--- config.mk ---
export PLATFORM = ihp-sg13g2
export DESIGN_NAME = mux_8x1_rr_arbiter
export DESIGN_NICKNAME = d
export VERILOG_FILES = /design/src/rtl/mux_8x1_rr_arbiter.sv
export SDC_FILE = /design/constraint.sdc
export NUM_CORES = 1
export LEC_CHECK = 0
export ABC_AREA = 0
export BUFFER_PORTS_ARGS = -buffer_cell sg13g2_buf_4
export CORE_ASPECT_RATIO = 0.5
export CORE_MARGIN = 20
export CORE_UTILIZATION = 49
export CTS_CLUSTER_SIZE = 4
export DETAILED_ROUTE_END_ITERATION = 7
export PLACE_DENSITY_LB_ADDON = 0.05
export SETUP_SLACK_MARGIN = 0.15
export SLEW_MARGIN = 30
export SYNTH_ARGS = -nofsm -noshare
export SYNTH_HDL_FRONTEND = slang
export SYNTH_SLANG_ARGS = --single-unit
--- constraint.sdc ---
create_clock -name clk -period 1.9 [get_ports clk]
set_input_delay 0.095 -clock clk [delete_from_list [all_inputs] [get_ports clk]]
set_output_delay 0.095 -clock clk [all_outputs]
set_load 0.02 [all_outputs]
--- src/rtl/mux_8x1_rr_arbiter.sv ---
// rtl/mux_8x1_rr_arbiter.sv - round-robin 8:1 W-bit mux arbiter with burst limit and valid/ready output
// Optional macro MUX_ARB_FIXED_PRIO_EN: fixed priority (i0 highest) instead of round-robin.
module mux_8x1_rr_arbiter #(
    parameter int W         = 16,
    parameter int MAX_BURST = 4
) (
    input  logic         clk,
    input  logic         rst_n,
    input  logic [7:0]   req,
    input  logic [W-1:0] i7,
    input  logic [W-1:0] i6,
    input  logic [W-1:0] i5,
    input  logic [W-1:0] i4,
    input  logic [W-1:0] i3,
    input  logic [W-1:0] i2,
    input  logic [W-1:0] i1,
    input  logic [W-1:0] i0,
    input  logic         out_ready,
    output logic [7:0]   grant,
    output logic [2:0]   s,
    output logic         out_valid,
    output logic [W-1:0] out,
    output logic         busy
);
    localparam int            CW        = $clog2(MAX_BURST + 1);
    localparam logic [CW-1:0] LAST_BEAT = CW'(MAX_BURST - 1);

    typedef enum logic {IDLE, GRANT} state_t;

    state_t        state;
    logic [CW-1:0] beats;
    logic [W-1:0]  data [8];
    logic [2:0]    winner;
    logic          transfer;

    always_comb begin
        data[0] = i0;
        data[1] = i1;
        data[2] = i2;
        data[3] = i3;
        data[4] = i4;
        data[5] = i5;
        data[6] = i6;
        data[7] = i7;
    end

    assign out_valid = busy && req[s];
    assign out       = out_valid ? data[s] : '0;
    assign transfer  = out_valid && out_ready;

`ifdef MUX_ARB_FIXED_PRIO_EN
    always_comb begin
        winner = 3'd0;
        for (int k = 7; k >= 0; k--) begin
            if (req[k]) winner = 3'(k);
        end
    end
`else
    logic [2:0] last;
    logic [2:0] idx;
    logic       found;

    // Search starts just above the previous winner; k=8 wraps back onto last itself.
    always_comb begin
        winner = 3'd0;
        idx    = 3'd0;
        found  = 1'b0;
        for (int k = 1; k <= 8; k++) begin
            idx = last + 3'(k);
            if (!found && req[idx]) begin
                winner = idx;
                found  = 1'b1;
            end
        end
    end
`endif

    always_ff @(posedge clk or negedge rst_n) begin
        if (!rst_n) begin
            state <= IDLE;
            grant <= '0;
            s     <= '0;
            busy  <= 1'b0;
            beats <= '0;
`ifndef MUX_ARB_FIXED_PRIO_EN
            last  <= 3'd7;
`endif
        end else begin
            case (state)
                IDLE: begin
                    if (|req) begin
                        s     <= winner;
                        grant <= 8'(1) << winner;
                        beats <= '0;
                        busy  <= 1'b1;
                        state <= GRANT;
                    end
                end
                GRANT: begin
                    if (!req[s] || (transfer && beats == LAST_BEAT)) begin
                        grant <= '0;
                        busy  <= 1'b0;
                        state <= IDLE;
`ifndef MUX_ARB_FIXED_PRIO_EN
                        last  <= s;
`endif
                    end else if (transfer) begin
                        beats <= beats + CW'(1);
                    end
                end
                default: state <= IDLE;
            endcase
        end
    end
endmodule

==> metrics.log, run 1 <==
INFO  metric yosysUniqueCellTypes = 34
INFO  metric first_pass_grt_wire_length = around 27 mm
INFO  metric buffer_ports.inserted = ~170
INFO  metric chipWidth = 182 µm
INFO  metric place_ws = 0.0293 ns
INFO  metric cts_root_buffer = sg13g2_buf_8
INFO  metric outcome = completed
INFO  metric timing.fmax = about 550 MHz
INFO  metric detailedRoute.firstPassIterationCount = 4
INFO  metric globalRoutemetal2Util = 26.0%
INFO  metric yosys.cell_count.top_type = sg13g2_nand2_1
INFO  metric cts.sinks = 19
INFO  metric metal3_wire_len = a little under 10 mm
INFO  metric start_util = about half
INFO  metric synthesis.area_per_instance = ~16 µm²
INFO  metric final-setup-viol-count = 0
INFO  metric synth_top_area_share = a little under a third
INFO  metric dieHeight = ~110 µm
INFO  metric timing.max_cap.violations = 0
INFO  metric nNetsFinal = about 650
INFO  metric boundaryPins = between 150 and 200
INFO  metric worst_hold_path_type = in -> async
INFO  metric synth.ff_latch_count = 19
INFO  metric detailedRoute.firstIterationViolations = 168
INFO  metric timing.slew.headroom = between 80% and 90%
INFO  metric global_route.usage.metal3 = 22.4%
INFO  metric tritoncts = done
INFO  metric worst_ep_required_time = 1.92 ns
INFO  metric floorplan.tapcells = 0
INFO  metric antenna_left = 0
INFO  metric timing_hold_violations_final = 0
INFO  metric std_cell_rows = 18
INFO  metric ys.flop_type = sg13g2_dfrbpq_1
INFO  metric cts.reportedPaths.clkPinSlew = ~0.03 ns
INFO  metric grtUsagemetal4 = 0.0455%
INFO  metric fanout_violations = 0
INFO  metric grt_max_degree = 9
INFO  metric skew = just over 0.002 ns
INFO  metric design.die.area = roughly 20000 µm²
INFO  metric crit_path_top_delay_cell = sg13g2_dfrbpq_2
INFO  metric antenna-diode-count = 0
INFO  metric cpMostUsedCell = sg13g2_a21o_1
INFO  metric drt-wirelength-per-cell = between 30 and 40 µm
INFO  metric worstSetupEndpointType = flop
INFO  metric timing.critical_path.arrival = between 1.5 and 2 ns
INFO  metric global_route.overflow_total = 0
INFO  metric area_delta_synth_final = 56.2%
INFO  metric global_route.usage.total = approximately an eighth
INFO  metric grt_antenna_before_repair = 0
INFO  metric synth_area_leaders = sg13g2_mux4_1, sg13g2_dfrbpq_1, sg13g2_nand2_1, sg13g2_a21oi_1, sg13g2_mux2_1
INFO  metric power.ir.vdd_worst = between 9000 and 10000 µV
INFO  metric leakagePower = around 200 nW
INFO  metric synthTopCellsByCount = sg13g2_nand2_1, sg13g2_mux4_1, sg13g2_a21oi_1
INFO  metric final_period_minus_worst_setup_slack = roughly 1.8 ns
INFO  metric synth_warn = 1
INFO  metric rsz0062_at_grt = yes
INFO  metric flop_to_flop_setup_slack = roughly 0.091 ns
INFO  metric post_detailed_route_via_to_cell_ratio = ~6.3
INFO  metric via_count_of_the_first_global_routing_pass = about 3.4k
INFO  metric post_synth_instance_area = just under 5000 µm²
INFO  metric crit_type = reg -> reg
INFO  metric finalWorstSetupSlack = about 0.09 ns
INFO  metric tightest_slew = 0.344 ns
INFO  metric clk_buf_depth = 2
INFO  metric timing.setup.tns = 0 ns
INFO  metric clk-insertion-delay-late = between 0.1 and 0.15 ns
INFO  metric synth_cells = just over 300
INFO  metric post_cts_hold_buffer_count = 0
INFO  metric route.final.wire_length = about 18 mm
INFO  metric route.detailed.drc = 0
INFO  metric drv_slew = 0
INFO  metric cts-htree-levels = 2
INFO  metric count_of_vias_placed_by_the_detailed_router = approximately 3.2k
INFO  metric route.metal4.wl = around 670 µm
INFO  metric core-area = 9600 µm²
INFO  metric final.fill_count = 390
INFO  metric routabilityCongestion = around 0.77
INFO  metric crit_chain = mux2_2, a21o_1, a221oi_1, buf_2, nand3_1, a21oi_2, nor2b_1, a22oi_1, and3_1, a21o_1
INFO  metric synth.largest_area_cell = sg13g2_mux4_1
INFO  metric ratio_of_total_power_to_cell_area = 660 nW/µm²
INFO  metric post_route_cells_drive_above_1_share = 41.0%
INFO  metric yosysSeqAreaShare = 19.0%
INFO  metric post_synthesis_net_count = between 400 and 500
INFO  metric post-dp-hpwl = between 15 and 20 mm
INFO  metric largest_fanout_on_the_critical_path = 5
INFO  metric metal2_length = 7.96 mm
INFO  metric period_share = a little over nine tenths
INFO  metric gr-max-usage-layer = Metal2
INFO  metric numCtsBuffers = 5
INFO  metric slowest_delay = between 0.2 and 0.25 ns
INFO  metric setup.worst_path.start_class = flop
==> metal layers <==
metal	vias up	part of all wire, %
Metal2	1503	43
Metal3	100	53
Metal4	0	3.6
Metal1	1596	-
Metal5	-	0
==> final timing paths <==
check,startpoint,endpoint,depth (start not counted)
min reg2reg,beats[2]$_DFFE_PN0P_,beats[2]$_DFFE_PN0P_,1
min,rst_n,grant[0]$_DFFE_PN0P_,1
max in group asynchronous,rst_n,beats[1]$_DFFE_PN0P_,2
max reg2reg,last[1]$_DFFE_PN1P_,grant[7]$_DFFE_PN0P_,10
min in group clk,out_ready,beats[0]$_DFFE_PN0P_,4
max,last[1]$_DFFE_PN1P_,grant[7]$_DFFE_PN0P_,10
==> state kept, by name, summed over array words and instances (netlist names) <==
register / count
grant: 8
s: 3
busy: 1
last: 3
state: 1
beats: 3
==> cell families (layout without fill, tap and decap cells) <==
group                     Yosys count  in the layout  synth area share (%)
AOI/OAI and AO/OA                  58             58                  12.0
xor gates and xnor gates            1              1                 0.296
buffers and inverters              44            245                  8.61
DFF                                19             19                  19.0
muxes                              54             54                  36.7
and+or+nand+nor                   128            128                  23.5
==> placed cells by master (no fill, tap or decap), drive strengths merged <==
cell,netlist,layout
nor2b,9,9
nand2,49,49
and3,5,5
a221oi,4,4
nand3b,5,5
a21oi,32,32
nand3,8,8
inv,13,14
nand2b,6,6
dfrbpq,19,19
a21o,7,7
nand4,4,4
nor2,14,14
or2,4,4
and2,12,12
o21ai,10,10
or4,2,2
nor4,3,3
nor3,3,3
a22oi,5,5
xnor2,1,1
mux2,13,13
mux4,41,41
buf,31,231
and4,4,4
==> metrics by stage <==
| stage | cells | hold slack (ns) | total power [mW] | instance area [µm²] | utilization [%] |
|---|---|---|---|---|---|
| 2_1_floorplan | 304 | 0.192 | 3.48 | 4910 | - |
| 3_3_place_gp | 481 | 0.265 | 4.33 | 7300 | 76.0 |
| 3_5_place_dp | 481 | 0.266 | 4.42 | 7300 | 76.0 |
| 4_1_cts | 495 | 0.147 | 4.88 | 7560 | 78.7 |
| 5_1_grt | 505 | 0.146 | 5.34 | 7670 | 79.9 |
| 6_report | 505 | 0.150 | 5.06 | 7670 | 79.9 |
==> power breakdown <==
group          internal, mW  total (mW)  switching [mW]
logic                  2.08        3.91            1.82
registers             0.749       0.856           0.107
clock network         0.195       0.300           0.105
==> critical path, delay by kind of cell (launching register included) <==
| family | cells | cell delay [ns] |
|---|---|---|
| mux | 1 | 0.22 |
| simple gates | 3 | 0.33 |
| flops | 1 | 0.24 |
| compound gates | 5 | 0.74 |
| buf+inv | 1 | 0.15 |
==> what timing repair did <==
item | 4_1_cts | 5_1_grt
resized for setup | 12 | 12
endpoints found under the hold margin | 0 | 0
setup buffers | 8 | 10
endpoints found under the setup margin | 9 | 18
pin swaps | 11 | 10
==> cell type report <==
cell class                 instances  area (µm²)  share of cell area, %
timing repair buffer             226        2940                   38.3
clock buffer                       5         118                   1.54
clock inverter                     1        5.44                 0.0710
sequential                        19         933                   12.2
inverter                          13        74.4                  0.970
multi-input combinational        241        3600                   46.9
(Power assumes the default switching activity.)
==> run 2: changes to the inputs <==
==> constraint.sdc (replaced) <==
create_clock -name clk -period 2 [get_ports clk]
set_input_delay 0.1 -clock clk [delete_from_list [all_inputs] [get_ports clk]]
set_output_delay 0.1 -clock clk [all_outputs]
set_load 0.1 [all_outputs]
==> metrics.log, run 2 (synthesized netlist as in run 1, its figures left out) <==
INFO  metric flop_to_flop_setup_slack = 0.21 ns (+0.12 ns)
INFO  metric detailedRoute.firstIterationViolations = 202 (+20%)
INFO  metric post_route_cells_drive_above_1_share = 43.8% (+2.8 points)
INFO  metric chipWidth = 182 µm (unchanged)
INFO  metric regMostFlops = grant
INFO  metric post_cts_hold_buffer_count = 0 (unchanged)
INFO  metric global_route.usage.total = 12.0% (-0.015 points)
INFO  metric floorplan.tapcells = 0 (unchanged)
INFO  metric power.ir.vdd_worst = 9260 µV (-0.86%)
INFO  metric clk-insertion-delay-late = 0.14 ns (about the same)
INFO  metric cts.reportedPaths.clkPinSlew = 0.03 ns (about the same)
INFO  metric commonest_non_fill_non_tap_cell_in_the_layout = sg13g2_buf_4
INFO  metric core-area = 9600 µm² (unchanged)
INFO  metric timing_hold_violations_final = 0 (unchanged)
INFO  metric multi_input_logic_area = 3670 µm² (+2.0%)
INFO  metric worst_ep_required_time = 2.01 ns (+0.09 ns)
INFO  metric register_area = 936 µm² (+0.39%)
INFO  metric boundaryPins = 168 (unchanged)
INFO  metric timing.slew.headroom = 85.3% (-1.0 points)
INFO  metric globalRoutemetal2Util = 25.8% (-0.18 points)
INFO  metric start_util = 51.2% (unchanged)
INFO  metric tritoncts = done
INFO  metric first_pass_grt_wire_length = 26.5 mm (-1.4%)
INFO  metric fanout_violations = 0 (unchanged)
INFO  metric period_share = 89.4% (-5.8 points)
INFO  metric design.die.area = 20100 µm² (unchanged)
INFO  metric grt_antenna_before_repair = 0 (unchanged)
INFO  metric mostFrequentLayoutCells = sg13g2_buf_4, sg13g2_nand2_1, sg13g2_mux4_1
INFO  metric post-dp-hpwl = 16.1 mm (+0.89%)
INFO  metric numCtsBuffers = 5 (unchanged)
INFO  metric crit_type = reg -> reg
INFO  metric setup.worst_path.start_class = flop
INFO  metric timing.max_cap.violations = 0 (unchanged)
INFO  metric final.fill_count = 371 (-4.9%)
INFO  metric antenna_left = 0 (unchanged)
INFO  metric cts-htree-levels = 2 (unchanged)
INFO  metric place_ws = 0.143 ns (+0.114 ns)
INFO  metric ratio_of_total_power_to_cell_area = 732 nW/µm² (+11%)
INFO  metric via_count_of_the_first_global_routing_pass = 3350 (-1.1%)
INFO  metric antenna-diode-count = 0 (unchanged)
INFO  metric count_of_vias_placed_by_the_detailed_router = 3135 (-2.0%)
INFO  metric worst_hold_path_type = in -> async
INFO  metric gr-max-usage-layer = Metal2
INFO  metric grtUsagemetal4 = 0.137% (+0.091 points)
INFO  metric endpoint = grant[2]$_DFFE_PN0P_
INFO  metric timing.fmax = 559 MHz (+1.2%)
INFO  metric detailedRoute.firstPassIterationCount = 4 (unchanged)
INFO  metric timing.critical_path.arrival = 1.80 ns (-0.03 ns)
INFO  metric nNetsFinal = 636 (-1.4%)
INFO  metric dieHeight = 111 µm (unchanged)
INFO  metric std_cell_rows = 18 (unchanged)
INFO  metric area_delta_synth_final = 56.3%
INFO  metric routabilityCongestion = 0.764 (-1.0%)
INFO  metric final-setup-viol-count = 0 (unchanged)
INFO  metric ff2ff_path_depth = 10 (unchanged)
INFO  metric final_period_minus_worst_setup_slack = 1.79 ns (-0.0211 ns)
INFO  metric tightest_slew = 0.369 ns (+0.0252 ns)
INFO  metric cts.sinks = 19 (unchanged)
INFO  metric route.detailed.drc = 0 (unchanged)
INFO  metric rsz0062_at_grt = no
INFO  metric finalWorstSetupSlack = 0.212 ns (+0.121 ns)
INFO  metric largest_register_ffs = 8 (unchanged)
INFO  metric crit-reg2reg-capture = grant[2]$_DFFE_PN0P_
INFO  metric leakagePower = 201 nW (+1.8%)
INFO  metric critical_path.reg2reg.startpoint = last[2]$_DFFE_PN1P_
INFO  metric drv_slew = 0 (unchanged)
INFO  metric cts_root_buffer = sg13g2_buf_8
INFO  metric buffer_ports.inserted = 167 (unchanged)
INFO  metric largest_fanout_on_the_critical_path = 8 (+3)
INFO  metric timing.setup.tns = 0 ns (unchanged)
INFO  metric clk_buf_depth = 2 (unchanged)
INFO  metric outcome = completed
INFO  metric global_route.usage.metal3 = 22.4% (about the same)
INFO  metric post_detailed_route_via_to_cell_ratio = 6.30 (-0.62%)
INFO  metric grt_max_degree = 9 (unchanged)
INFO  metric drt-wirelength-per-cell = 36.7 µm (+0.32%)
INFO  metric skew = 0.00286 ns (+0.000849 ns)
INFO  metric route.final.wire_length = 18.3 mm (-1.1%)
INFO  metric crit_start = last[2]$_DFFE_PN1P_
INFO  metric fin_worst_hold_slack = 0.174 ns (+0.0232 ns)
INFO  metric worstSetupEndpointType = flop
INFO  metric global_route.overflow_total = 0 (unchanged)
-- run 2: power by group --
| part | switching (mW) | total (mW) | internal (mW) |
|---|---|---|---|
| Combinational | 2.54 | 4.49 | 1.96 |
| Sequential | 0.116 | 0.831 | 0.715 |
| Clock | 0.104 | 0.300 | 0.197 |
| Total | 2.76 | 5.62 | 2.87 |
-- run 2: layer usage --
metal / vias up / routed length (µm) / share of wire (%)
Metal4: 0 / 656 / 3.6
Metal1: 1578 / - / -
Metal2: 1450 / 7770 / 42
Metal3: 107 / 9860 / 54
Metal5: - / 0 / 0
-- run 2: worst min-delay path by stage --
stage	endpoint	depth (start not counted)
finish	grant[7]$_DFFE_PN0P_	1
global route	grant[7]$_DFFE_PN0P_	1
floorplan	beats[0]$_DFFE_PN0P_	0
detailed placement	beats[2]$_DFFE_PN0P_	1
CTS	grant[1]$_DFFE_PN0P_	1
global placement	beats[2]$_DFFE_PN0P_	1
-- run 2: repair_timing --
action                                  4_1_cts  5_1_grt
resized for setup                             3       20
pin swaps                                     1       13
setup buffers                                 2        9
endpoints found under the setup margin        6       11
-- run 2: through the flow --
step | cells | util, % | power, mW | instance area (µm²)
finish | 498 | 80.0 | 5.62 | 7680
global route | 498 | 80.0 | 5.88 | 7680
global placement | 479 | 76.6 | 4.98 | 7360
detailed placement | 479 | 76.6 | 5.07 | 7360
CTS | 489 | 78.4 | 5.42 | 7530
floorplan | 304 | - | 4.17 | 5000
-- run 2: critical path: stages, from the launching register on --
cell and delay, ns:
sg13g2_dfrbpq_1 0.23, sg13g2_buf_8 0.11, sg13g2_buf_2 0.10, sg13g2_nor2b_1 0.05
sg13g2_a21o_1 0.16, sg13g2_nor4_2 0.22, sg13g2_nand2_1 0.11, sg13g2_a21o_1 0.15
sg13g2_and3_1 0.11, sg13g2_or4_1 0.30, sg13g2_o21ai_1 0.12
-- run 2: layout make-up --
cell class | instances | share of cell area, %
repair buffers | 217 | 37.2
multi-input cells | 241 | 47.8
inverters | 13 | 0.992
clock buffers | 7 | 1.72
clock inverters | 1 | 0.0709
flip-flops and latches | 19 | 12.2
==> run 3: changes to the inputs <==
==> constraint.sdc (replaced) <==
create_clock -name clk -period 2 [get_ports clk]
set_input_delay 0.1 -clock clk [delete_from_list [all_inputs] [get_ports clk]]
set_output_delay 0.1 -clock clk [all_outputs]
set_load 0.05 [all_outputs]
==> metrics.log, run 3 (synthesized netlist as in run 1, its figures left out) <==
INFO  metric crit_type = reg -> reg
INFO  metric multi_input_logic_area = 3580 µm² (-2.5%)
INFO  metric timing_hold_violations_final = 0 (unchanged)
INFO  metric tightest_slew = 0.321 ns (-0.0482 ns)
INFO  metric register_area = 936 µm² (unchanged)
INFO  metric post-dp-hpwl = 16.0 mm (-0.82%)
INFO  metric count_of_vias_placed_by_the_detailed_router = 3195 (+1.9%)
INFO  metric grt_max_degree = 9 (unchanged)
INFO  metric clock_power_share = 5.7% (+0.4 points)
INFO  metric boundaryPins = 168 (unchanged)
INFO  metric detailedRoute.firstPassIterationCount = 5 (+1)
INFO  metric std_cell_rows = 18 (unchanged)
INFO  metric place_inst = 477 (-0.42%)
INFO  metric final_period_minus_worst_setup_slack = 1.83 ns (+0.0451 ns)
INFO  metric ff2ff_path_depth = 9 (-1)
INFO  metric power.net_switching = 2.19 mW (-20%)
INFO  metric global_route.usage.total = 12.1% (+0.13 points)
INFO  metric buffer_ports.inserted = 167 (unchanged)
INFO  metric numCtsBuffers = 5 (unchanged)
INFO  metric internal_power = 2.84 mW (-1.1%)
INFO  metric cts_root_buffer = sg13g2_buf_8
INFO  metric start_util = 51.2% (unchanged)
INFO  metric design.die.area = 20100 µm² (unchanged)
INFO  metric route.detailed.drc = 0 (unchanged)
INFO  metric floorplan.tapcells = 0 (unchanged)
INFO  metric ratio_of_total_power_to_cell_area = 660 nW/µm² (-9.8%)
INFO  metric rsz0062_at_grt = yes
INFO  metric final.fill_count = 360 (-3.0%)
INFO  metric power.ir.vdd_worst = 7960 µV (-14%)
INFO  metric detailedRoute.firstIterationViolations = 197 (-2.5%)
INFO  metric switching_share = 43.6% (-5.4 points)
INFO  metric antenna-diode-count = 0 (unchanged)
INFO  metric chipWidth = 182 µm (unchanged)
INFO  metric timing.critical_path.arrival = 1.84 ns (+0.04 ns)
INFO  metric cts.sinks = 19 (unchanged)
INFO  metric regMostFlops = grant
INFO  metric clk_buf_depth = 2 (unchanged)
INFO  metric fanout_violations = 0 (unchanged)
INFO  metric leakagePower = 208 nW (+3.1%)
INFO  metric mostFrequentLayoutCells = sg13g2_buf_4, sg13g2_nand2_1, sg13g2_mux4_1
INFO  metric global_route.overflow_total = 0 (unchanged)
INFO  metric cts.reportedPaths.clkPinSlew = 0.03 ns (about the same)
INFO  metric core-area = 9600 µm² (unchanged)
INFO  metric post_detailed_route_via_to_cell_ratio = 6.38 (+1.3%)
INFO  metric dieHeight = 111 µm (unchanged)
INFO  metric first_pass_grt_wire_length = 26.8 mm (+1.1%)
INFO  metric pwr-share-comb = 77.8% (-2.1 points)
INFO  metric timing.setup.tns = 0 ns (unchanged)
INFO  metric worstSetupEndpointType = flop
INFO  metric setup.worst_path.start_class = flop
INFO  metric outcome = completed
INFO  metric clk-insertion-delay-late = 0.14 ns (about the same)
INFO  metric post_route_cells_drive_above_1_share = 40.7% (-3.1 points)
INFO  metric largest_register_ffs = 8 (unchanged)
INFO  metric antenna_left = 0 (unchanged)
INFO  metric grt_antenna_before_repair = 0 (unchanged)
INFO  metric critical_path.reg2reg.startpoint = last[1]$_DFFE_PN1P_
INFO  metric timing.fmax = 546 MHz (-2.5%)
INFO  metric crit-reg2reg-capture = grant[3]$_DFFE_PN0P_
INFO  metric skew = 0.000967 ns (-0.00190 ns)
INFO  metric commonest_non_fill_non_tap_cell_in_the_layout = sg13g2_buf_4
INFO  metric number_of_non_filler_instances_in_the_completed_layout = 501 (+0.60%)
INFO  metric drv_slew = 0 (unchanged)
INFO  metric area_delta_synth_final = 55.1%
INFO  metric routabilityCongestion = 0.777 (+1.7%)
INFO  metric worst_ep_required_time = 2.01 ns (about the same)
INFO  metric timing.max_cap.violations = 0 (unchanged)
INFO  metric drt-wirelength-per-cell = 36.8 µm (+0.33%)
INFO  metric nNetsFinal = 641 (+0.79%)
INFO  metric final-setup-viol-count = 0 (unchanged)
INFO  metric period_share = 91.6% (+2.3 points)
INFO  metric cts-htree-levels = 2 (unchanged)
INFO  metric flop_to_flop_setup_slack = 0.17 ns (-0.05 ns)
INFO  metric tritoncts = done
INFO  metric worst_hold_path_type = in -> async
INFO  metric via_count_of_the_first_global_routing_pass = 3386 (+1.1%)
INFO  metric timing.slew.headroom = 87.2% (+1.9 points)
INFO  metric share_seq_of_total_power = 16.6% (+1.8 points)
INFO  metric route.final.wire_length = 18.5 mm (+0.94%)
INFO  metric largest_fanout_on_the_critical_path = 5 (-3)
[run 3: worst max-delay path by stage]
stage | start | endpoint | slack [ns]
4_1_cts | last[1]$_DFFE_PN1P_ | grant[6]$_DFFE_PN0P_ | 0.15
5_1_grt | last[1]$_DFFE_PN1P_ | grant[7]$_DFFE_PN0P_ | 0.08
2_1_floorplan | last[1]$_DFFE_PN1P_ | grant[5]$_DFFE_PN0P_ | 0.34
3_3_place_gp | last[1]$_DFFE_PN1P_ | grant[5]$_DFFE_PN0P_ | 0.23
6_report | last[1]$_DFFE_PN1P_ | grant[3]$_DFFE_PN0P_ | 0.17
3_5_place_dp | last[1]$_DFFE_PN1P_ | grant[7]$_DFFE_PN0P_ | 0.09
[run 3: timing repair]
item | CTS | global route
resized for setup | 5 | 21
pin swaps | 3 | 15
setup buffers | 0 | 18
hold buffers | 0 | 0
endpoints found under the hold margin | 0 | 0
endpoints found under the setup margin | 9 | 25
[run 3: per-stage QoR]
step	util, %	power [mW]	area [µm²]	hold WS [ns]	setup WS (ns)
final	79.3	5.03	7620	0.159	0.167
after global routing	79.3	5.29	7620	0.150	0.0765
after CTS	77.0	4.78	7400	0.152	0.150
after detailed placement	75.6	4.47	7260	0.283	0.0926
after global placement	75.6	4.38	7260	0.266	0.229
after floorplan	-	3.60	4910	0.197	0.341
[run 3: area by class of cell]
| class | count | area share [%] |
|---|---|---|
| inverter | 13 | 0.977 |
| timing repair buffer | 222 | 38.1 |
| clock inverter | 1 | 0.0715 |
| sequential | 19 | 12.3 |
| multi-input combinational | 241 | 47.0 |
| clock buffer | 5 | 1.55 |
[run 3: critical path, stage by stage (launching register included)]
cell,delay [ns]
sg13g2_dfrbpq_2,0.24
sg13g2_buf_8,0.10
sg13g2_mux2_1,0.16
sg13g2_mux2_1,0.12
sg13g2_a221oi_1,0.22
sg13g2_nand4_1,0.16
sg13g2_a21o_1,0.17
sg13g2_and4_2,0.11
sg13g2_or4_1,0.28
sg13g2_o21ai_1,0.12
[run 3: metal layers]
layer   vias to the layer above  routed length, µm  global-route usage (%)
Metal5                        -                 49                       0
Metal4                        2                888                   0.569
Metal3                      139               9640                    22.1
Metal2                     1462               7880                    26.3
Metal1                     1592                  -                       -
[run 3: power groups by stage]
stage / registers [mW] / logic, mW / clock network, mW
final: 0.834 / 3.91 / 0.284
after floorplan: 0.865 / 2.74 / 0
after global routing: 0.848 / 4.14 / 0.304
after global placement: 0.812 / 3.57 / 0
after detailed placement: 0.820 / 3.65 / 0
after CTS: 0.818 / 3.68 / 0.287
